## config.mk

```make
export PLATFORM = asap7
export DESIGN_NAME = deinterleaver
export DESIGN_NICKNAME = d
export VERILOG_FILES = /design/src/rtl/deint_pkg.sv /design/src/rtl/deint_bank.sv /design/src/rtl/deinterleaver.sv
export SDC_FILE = /design/constraint.sdc
export NUM_CORES = 1
export LEC_CHECK = 0
export BUFFER_PORTS_ARGS = -buffer_cell BUFx4_ASAP7_75t_R
export CORE_AREA = 1 1 21.4 11.5
export CORNER = BC
export CTS_CLUSTER_SIZE = 24
export DETAILED_ROUTE_END_ITERATION = 12
export DIE_AREA = 0 0 22.4 12.5
export PLACE_DENSITY = 0.76
export SYNTH_ARGS = -nofsm -noshare
export SYNTH_HDL_FRONTEND = slang
export SYNTH_SLANG_ARGS = --single-unit
```

## constraint.sdc

```tcl
# times in ps, capacitances in fF
create_clock -name clk2 -period 290 [get_ports clk2]
set_input_delay 58 -clock clk2 [delete_from_list [all_inputs] [get_ports clk2]]
set_output_delay 58 -clock clk2 [all_outputs]
set_load 3 [all_outputs]
```

## src/rtl/deint_pkg.sv

```systemverilog
// Shared constants and the interleaver index mapping for the block de-interleaver.
package deint_pkg;

    localparam int DEINT_ROWS = 8;
    localparam int DEINT_COLS = 8;
    localparam int DEINT_N    = DEINT_ROWS * DEINT_COLS;
    localparam int DEINT_AW   = $clog2(DEINT_N);

    // Interleaved input index k lands at original position
    // (k mod rows) * cols + (k div rows). For powers of 2 this is a bit swap.
    function automatic int deint_wr_pos(input int k,
                                        input int rows = DEINT_ROWS,
                                        input int cols = DEINT_COLS);
        return (k % rows) * cols + (k / rows);
    endfunction

endpackage

```

## src/rtl/deint_bank.sv

```systemverilog
// One N-bit block buffer: bit-wide write port, asynchronous read port and a
// full flag that marks the bank as owned by the read side.
module deint_bank #(
    parameter int N  = 64,
    parameter int AW = $clog2(N)
) (
    input  logic          clk2,
    input  logic          rst,
    input  logic          we_i,
    input  logic [AW-1:0] waddr_i,
    input  logic          wbit_i,
    input  logic [AW-1:0] raddr_i,
    output logic          rbit_o,
    input  logic          set_i,
    input  logic          clr_i,
    output logic          full_o
);

    logic [N-1:0] mem_q;
    logic         full_q;
    logic         full_d;

    // Storage has no reset; contents are only meaningful once the bank is full.
    always_ff @(posedge clk2) begin
        if (we_i) mem_q[waddr_i] <= wbit_i;
    end

    // Set and clear never hit the same bank in one cycle, so priority is moot.
    always_comb begin
        full_d = full_q;
        if (set_i)      full_d = 1'b1;
        else if (clr_i) full_d = 1'b0;
    end

    // Full flag register.
    always_ff @(posedge clk2) begin
        if (rst) full_q <= 1'b0;
        else     full_q <= full_d;
    end

    assign rbit_o = mem_q[raddr_i];
    assign full_o = full_q;

endmodule

```

## src/rtl/deinterleaver.sv

```systemverilog
// Block de-interleaver: ping-pong banks, scattered writes, sequential reads,
// ready/valid output register with per-block last marker, sticky overflow.
module deinterleaver
    import deint_pkg::*;
#(
    parameter int ROWS = DEINT_ROWS,
    parameter int COLS = DEINT_COLS
) (
    input  logic clk2,
    input  logic rst,
    input  logic din,
    input  logic din_valid,
    output logic din_ready,
    output logic dout,
    output logic dout_valid,
    input  logic dout_ready,
    output logic dout_last,
    output logic overflow
);

    localparam int N  = ROWS * COLS;
    localparam int AW = $clog2(N);

    logic          wr_bank_q, wr_bank_d;
    logic [AW-1:0] wr_cnt_q,  wr_cnt_d;
    logic          rd_bank_q, rd_bank_d;
    logic [AW-1:0] rd_cnt_q,  rd_cnt_d;
    logic          dout_q, dout_d;
    logic          dout_valid_q, dout_valid_d;
    logic          dout_last_q, dout_last_d;
    logic          overflow_q, overflow_d;

    logic [1:0]    full, rbit, bank_we, bank_set, bank_clr;
    logic [AW-1:0] wr_pos;
    logic          accept, drop, wr_last, rd_last, load;

    // Decisions use the registered full flags only, so a bank freed at an
    // edge is writable from the following cycle.
    assign accept  = din_valid && !full[wr_bank_q];
    assign drop    = din_valid &&  full[wr_bank_q];
    assign wr_last = (wr_cnt_q == AW'(N - 1));
    assign rd_last = (rd_cnt_q == AW'(N - 1));
    assign load    = full[rd_bank_q] && (!dout_valid_q || dout_ready);
    assign wr_pos  = AW'(deint_wr_pos(int'(wr_cnt_q), ROWS, COLS));

    // Steer write/set to the write bank and clear to the read bank.
    always_comb begin
        bank_we  = '0;
        bank_set = '0;
        bank_clr = '0;
        bank_we[wr_bank_q]  = accept;
        bank_set[wr_bank_q] = accept && wr_last;
        bank_clr[rd_bank_q] = load && rd_last;
    end

    for (genvar b = 0; b < 2; b++) begin : g_bank
        deint_bank #(.N(N), .AW(AW)) u_bank (
            .clk2    (clk2),
            .rst     (rst),
            .we_i    (bank_we[b]),
            .waddr_i (wr_pos),
            .wbit_i  (din),
            .raddr_i (rd_cnt_q),
            .rbit_o  (rbit[b]),
            .set_i   (bank_set[b]),
            .clr_i   (bank_clr[b]),
            .full_o  (full[b])
        );
    end

    // Next state for counters, bank pointers, output register and overflow.
    always_comb begin
        wr_bank_d    = wr_bank_q;
        wr_cnt_d     = wr_cnt_q;
        rd_bank_d    = rd_bank_q;
        rd_cnt_d     = rd_cnt_q;
        dout_d       = dout_q;
        dout_valid_d = dout_valid_q;
        dout_last_d  = dout_last_q;
        overflow_d   = overflow_q || drop;
        if (accept) begin
            if (wr_last) begin
                wr_cnt_d  = '0;
                wr_bank_d = !wr_bank_q;
            end else begin
                wr_cnt_d  = wr_cnt_q + 1'b1;
            end
        end
        if (load) begin
            dout_d       = rbit[rd_bank_q];
            dout_valid_d = 1'b1;
            dout_last_d  = rd_last;
            if (rd_last) begin
                rd_cnt_d  = '0;
                rd_bank_d = !rd_bank_q;
            end else begin
                rd_cnt_d  = rd_cnt_q + 1'b1;
            end
        end else if (dout_ready) begin
            dout_valid_d = 1'b0;
        end
    end

    // State registers with synchronous reset.
    always_ff @(posedge clk2) begin
        if (rst) begin
            wr_bank_q    <= 1'b0;
            wr_cnt_q     <= '0;
            rd_bank_q    <= 1'b0;
            rd_cnt_q     <= '0;
            dout_q       <= 1'b0;
            dout_valid_q <= 1'b0;
            dout_last_q  <= 1'b0;
            overflow_q   <= 1'b0;
        end else begin
            wr_bank_q    <= wr_bank_d;
            wr_cnt_q     <= wr_cnt_d;
            rd_bank_q    <= rd_bank_d;
            rd_cnt_q     <= rd_cnt_d;
            dout_q       <= dout_d;
            dout_valid_q <= dout_valid_d;
            dout_last_q  <= dout_last_d;
            overflow_q   <= overflow_d;
        end
    end

    assign din_ready  = !full[wr_bank_q];
    assign dout       = dout_q;
    assign dout_valid = dout_valid_q;
    assign dout_last  = dout_last_q;
    assign overflow   = overflow_q;

endmodule

```

==> flow_summary_export.csv, run 1 <==
group,metric,value,unit
cts,cts_hold_buf,0,
grt,first_global_vias,6802,
cts,cts_num_sinks,148,
setup_path,required,232,ps
layout,utilization,0.5706,
worst_hold_path,min_path_cells,2,
run,drv_cap,0,
setup_path,max_stage_delay,49,ps
floorplanning,fp.dieArea,280.0,sq um
pwr,irDropWorstVdd,5.641,mV
pwr,powerDensity,15060,mW/mm^2
status,status,"finished clean",
setup_path,path_class,"reg2out",
drt,drt-m2-wl,1.090,mm
timing,fin_setup_tns,0,ps
layout,mostFrequentLayoutCell,"AO21x1",
placement,placed_area,112.8,sq um
placement,dp_hpwl,1.650,mm
timing,period_minus_slack,258.9,ps
grt,grt_max_degree,76,
drt,drc,0,
floorplanning,num_rows,38,
floorplanning,die_w,22.40,um
drt,antenna_left,0,
layout,stdcell_area,119.2,sq um
setup_path,path_max_fanout,9,
grt,grt_pass1_wl,3.763,mm
setup_path,regToRegSetupSlack,37,ps
cts,clk_latency,63,ps
floorplanning,die_h,12.50,um
timing,max_slew_margin,0.5674,
worst_hold_path,min_path_type,"in2reg",
setup_path,rr_worst_depth,7,
timing,worst_slew_pin_slew,138.4,ps
layout,multi_input_area,61.31,sq um
drt,num_vias,8197,
cts,path_clk_slew,12,ps
setup_path,r2r_start,"rd_cnt_q[1]",
synthesis,ys_types,27,
timing,fmax,3862,MHz
setup_path,critPathBufInv,1,
worst_hold_path,min_from,"rst",
cts,tritoncts,"done",
timing,drv_slew,0,
layout,mostFrequentLayoutCells,"148 x AO21x1, 147 x DFFHQNx1, 108 x AND3x1, 108 x NOR2x1, 81 x AND2x2",
synthesis,ys_warn_count,1,
setup_path,worstPathArrival,201,ps
floorplanning,io_pins,10,
layout,nets,909,
setup_path,endpoint_kind,"output port",
timing,hold_viol_final,0,
setup_path,worstSetupStartpointType,"flip-flop",
synthesis,synth_top_area_cell,"DFFHQNx1",
layout,fin_cells,993,
cts,cts_made_buffers,17,
setup_path,r2r_end,"dout",
layout,drive_gt1_frac,0.2530,
grt,grt.overflow.total,0,
floorplanning,start_util,0.5417,
floorplanning,coreArea,208.9,sq um
grt,grt_usage,0.1085,
placement,gp_congestion,0.6080,
worst_hold_path,hold_end,"wr_bank_q",
pwr,leakagePower,84.24,nW
synthesis,netlist_top_cells_area,"DFFHQNx1 38%, AO21x1 11%, AND3x1 8.4%, NOR2x1 8.4%, AND2x2 6.3%",
layout,num-fill-cells,991,
cts,root_buffer,"BUFx4",
cts,h-tree-depth,4,
timing,finalClockSkew,4.082,ps
drt,wl_per_cell,2.479,um
cts,postCtsSetupRepairBufs,0,
synthesis,yosysTopAreaCellShare,0.3814,
layout,num_antenna_cells,0,
setup_path,path_cells,"AND2x2 > AO21x1 > BUFx4",
layout,synthToLayoutAreaGrowth,5.335,%
setup_path,cpLargestDelayFamily,"flip-flops",
cts,cts_resized,0,
synthesis,syn_avg_cell_area,0.1218,sq um
drt,m4_length,348,um
synthesis,synth-seq-cells,148,
setup_path,cp_slowest_cell,"DFFHQNx1",
drt,viasPerCell,8.255,
placement,dp.cells,961,
synthesis,yosysSeqAreaShare,0.3814,
timing,finalCritPeriodShare,0.8928,
synthesis,synth_nets,934,
timing,rsz0062_at_grt,"no",
timing,finalSetupViolCount,0,
synthesis,syn_inst,929,
drt,route.m3.wl,991,um
timing,fin_hold_ws,11.38,ps
drt,wl,2.462,mm
placement,portBuffers,9,
cts,clockBufferDepth,2,
drt,drt_first_pass_iters,4,
synthesis,syn_area,113.1,sq um
layout,seq_area,43.17,sq um
drt,first_iter_violations,232,
## state kept, by name, indices dropped and copies added, names as in the netlist
name / flops
dout: 1
dout_last: 1
dout_valid: 1
g_bank.u_bank.full_o: 2
g_bank.u_bank.mem_q: 128
overflow: 1
rd_bank_q: 1
rd_cnt_q: 6
wr_bank_q: 1
wr_cnt_q: 6
## cells by family after synthesis
family,Yosys count,share of synthesized area
compound gates,236,0.2125
xor+xnor,5,0.007088
simple gates,409,0.3223
buf+inv,131,0.07668
flops,148,0.3814
## synthesized netlist by cell type
cell        n
AO21x1    148
DFFHQNx1  148
AND3x1    108
NOR2x1    108
AND2x2     81
BUFx2      68
INVx1      49
NAND2x1    47
OA211x2    42
OR2x2      26
AOI21x1    17
OR4x1      16
AOI211x1   14
AND4x1      9
OA21x2      7
OR3x1       6
XNOR2x2     5
AO221x1     4
BUFx3       4
OAI21x1     4
OR5x1       4
BUFx4f      3
BUFx6f      3
INVx2       3
AND5x1      2
NAND3x1     2
BUFx12f     1
## through the flow
step	setup WS, ps	power, mW
floorplan	70.29	0.9033
global route	24.40	1.825
CTS	29.07	1.796
finish	31.10	1.794
detailed placement	38.04	0.9122
global placement	40.29	0.9119
## report_power, final
group | total, mW | switching [mW] | leakage [nW] | internal [mW]
clock network | 0.906 | 0.310 | 5.98 | 0.596
logic | 0.0862 | 0.0454 | 58.1 | 0.0407
registers | 0.802 | 0.0118 | 20.2 | 0.790
total | 1.79 | 0.367 | 84.2 | 1.43
## per-layer routing
metal | part of all wire | GRT usage | up-vias
M1 | - | - | 3101
M2 | 0.44 | 0.2984 | 4404
M3 | 0.40 | 0.1771 | 653
M4 | 0.14 | 0.03518 | 39
M5 | 0.013 | 0.02103 | 0
M6 | 0 | 0 | 0
M7 | 0 | 0 | -
## final cells by class
cell class                 instances  area share
sequential                       148      0.3622
clock buffer                      30     0.05187
clock inverter                     2    0.001223
timing repair buffer              35     0.03218
tap                               76     0.01860
multi-input combinational        650      0.5144
inverter                          52     0.01945
## how the worst max path moves through the flow
| stage | from | endpoint | cells after the start |
|---|---|---|---|
| 2_1_floorplan | rd_cnt_q[0] | dout | 8 |
| 3_3_place_gp | rd_cnt_q[0] | dout | 8 |
| 3_5_place_dp | rd_cnt_q[1] | dout | 7 |
| 4_1_cts | wr_bank_q | din_ready | 3 |
| 5_1_grt | wr_bank_q | din_ready | 3 |
| 6_report | wr_bank_q | din_ready | 3 |
(Power assumes the default switching activity.)
==> run 2: changes to the inputs <==
RECOVER_POWER = 50   (was default)
==> flow_summary_export.csv, run 2 (synthesis gave the netlist of run 1 again) <==
group,metric,value,unit
status,status,"finished clean",
setup_path,cp_slowest_cell,"DFFHQNx1",
grt,grt_usage,0.1085,
layout,num-fill-cells,994,
setup_path,endpoint,"din_ready",
cts,h-tree-depth,4,
floorplanning,die_h,12.50,um
setup_path,max_stage_delay,49,ps
grt,grt_max_degree,76,
floorplanning,num_rows,38,
setup_path,path_max_fanout,9,
timing,layout_setup_ws,31.21,ps
pwr,leakagePower,84.00,nW
layout,reg_top3,"g_bank.u_bank.mem_q (128), rd_cnt_q (6), wr_cnt_q (6)",
setup_path,cpLargestDelayFamily,"flip-flops",
pwr,irDropWorstVdd,5.640,mV
setup_path,rr_worst_depth,8,
cts,clockBufferDepth,2,
pwr,p_int,1.427,mW
timing,rsz0062_at_grt,"no",
floorplanning,start_util,0.5417,
grt,first_global_vias,6802,
timing,drv_slew,0,
layout,num_antenna_cells,0,
layout,nets,909,
layout,synthToLayoutAreaGrowth,5.232,%
cts,cts_hold_buf,0,
setup_path,path_cells,"AND2x2 > AO21x1 > BUFx4",
cts,cts_resized,0,
cts,root_buffer,"BUFx4",
setup_path,r2r_end,"dout",
pwr,power,1.794,mW
cts,cts_num_sinks,148,
floorplanning,die_w,22.40,um
floorplanning,coreArea,208.9,sq um
placement,preCtsSetupSlack,38.04,ps
layout,utilization,0.5700,
setup_path,endpoint_kind,"output port",
timing,max_slew_margin,0.5640,
setup_path,path_class,"reg2out",
drt,drt_first_pass_iters,4,
timing,hold_viol_final,0,
pwr,switching_share,0.2047,
setup_path,critPathBufInv,1,
layout,largest_reg_flops,128,
layout,drive_gt1_frac,0.2530,
placement,dp_hpwl,1.650,mm
cts,postCtsSetupRepairBufs,0,
cts,path_clk_slew,12,ps
pwr,powerDensity,15070,mW/mm^2
pwr,clkPwrFrac,0.505,
timing,finalCritPeriodShare,0.8924,
placement,portBuffers,9,
timing,finalClockSkew,4.280,ps
cts,tritoncts,"done",
drt,drc,0,
drt,wl_per_cell,2.479,um
pwr,p_seq_frac,0.447,
layout,mostFrequentLayoutCell,"AO21x1",
drt,viasPerCell,8.225,
cts,cts_made_buffers,17,
worst_hold_path,min_from,"rst",
timing,fin_setup_tns,0,ps
drt,antenna_left,0,
floorplanning,io_pins,10,
worst_hold_path,min_path_type,"in2reg",
setup_path,regToRegSetupSlack,38,ps
placement,gp_congestion,0.6080,
pwr,p_comb_frac,0.048,
floorplanning,fp.dieArea,280.0,sq um
setup_path,r2r_start,"rd_cnt_q[0]",
drt,num_vias,8167,
timing,fmax,3864,MHz
setup_path,worstPathArrival,201,ps
setup_path,worstSetupStartpointType,"flip-flop",
cts,clk_latency,63,ps
grt,grt.overflow.total,0,
pwr,switchingPower,367.3,uW
run,drv_cap,0,
setup_path,crit_start,"wr_bank_q",
drt,first_iter_violations,234,
timing,period_minus_slack,258.8,ps
grt,grt_pass1_wl,3.763,mm
setup_path,cp_num_cells,3,
timing,worst_slew_pin_slew,139.5,ps
setup_path,required,232,ps
layout,mostFrequentLayoutCells,"148 x AO21x1, 147 x DFFHQNx1, 108 x AND3x1, 108 x NOR2x1, 81 x AND2x2",
timing,finalSetupViolCount,0,
layout,largest-register,"g_bank.u_bank.mem_q",
drt,wl,2.462,mm
## run 2: power by group through the flow
stage | Clock, mW | Sequential [mW] | Combinational [mW]
after floorplan | 0 | 0.824 | 0.0789
after global placement | 0 | 0.827 | 0.0848
after detailed placement | 0 | 0.827 | 0.0852
after CTS | 0.908 | 0.802 | 0.0856
after global routing | 0.933 | 0.802 | 0.0901
final | 0.906 | 0.802 | 0.0861
## run 2: metal layers
layer / global-route usage / up-vias / routed length, um
M1: - / 3101 / -
M2: 0.2984 / 4405 / 1099
M3: 0.1771 / 626 / 994
M4: 0.03518 / 35 / 337
M6: 0 / 0 / 0
M5: 0.02103 / 0 / 30
M7: 0 / - / 0
## run 2: how the worst min path moves through the flow
| stage | to | slack, ps | cells past startpoint |
|---|---|---|---|
| after CTS | wr_bank_q | 9 | 2 |
| after floorplan | g_bank[1].u_bank.mem_q[21] | 43 | 2 |
| after global routing | wr_bank_q | 9 | 2 |
| final | wr_bank_q | 11 | 2 |
| after global placement | g_bank[0].u_bank.mem_q[5] | 44 | 2 |
| after detailed placement | g_bank[1].u_bank.mem_q[21] | 44 | 2 |
## run 2: cell type report
cell class | instances | area (sq um) | area share
multi-input combinational | 650 | 61.31 | 0.5149
sequential | 148 | 43.17 | 0.3626
clock buffer | 30 | 6.182 | 0.05192
inverter | 52 | 2.318 | 0.01947
clock inverter | 2 | 0.1458 | 0.001225
tap | 76 | 2.216 | 0.01861
timing repair buffer | 35 | 3.718 | 0.03123
## run 2: metrics by stage
| step | cell area (sq um) | hold WS (ps) | std cells |
|---|---|---|---|
| after floorplan | 113.1 | 43.36 | 929 |
| after global placement | 112.8 | 44.41 | 961 |
| after detailed placement | 112.8 | 44.27 | 961 |
| after CTS | 119.2 | 8.718 | 993 |
| after global routing | 119.1 | 8.910 | 993 |
| final | 119.1 | 11.30 | 993 |
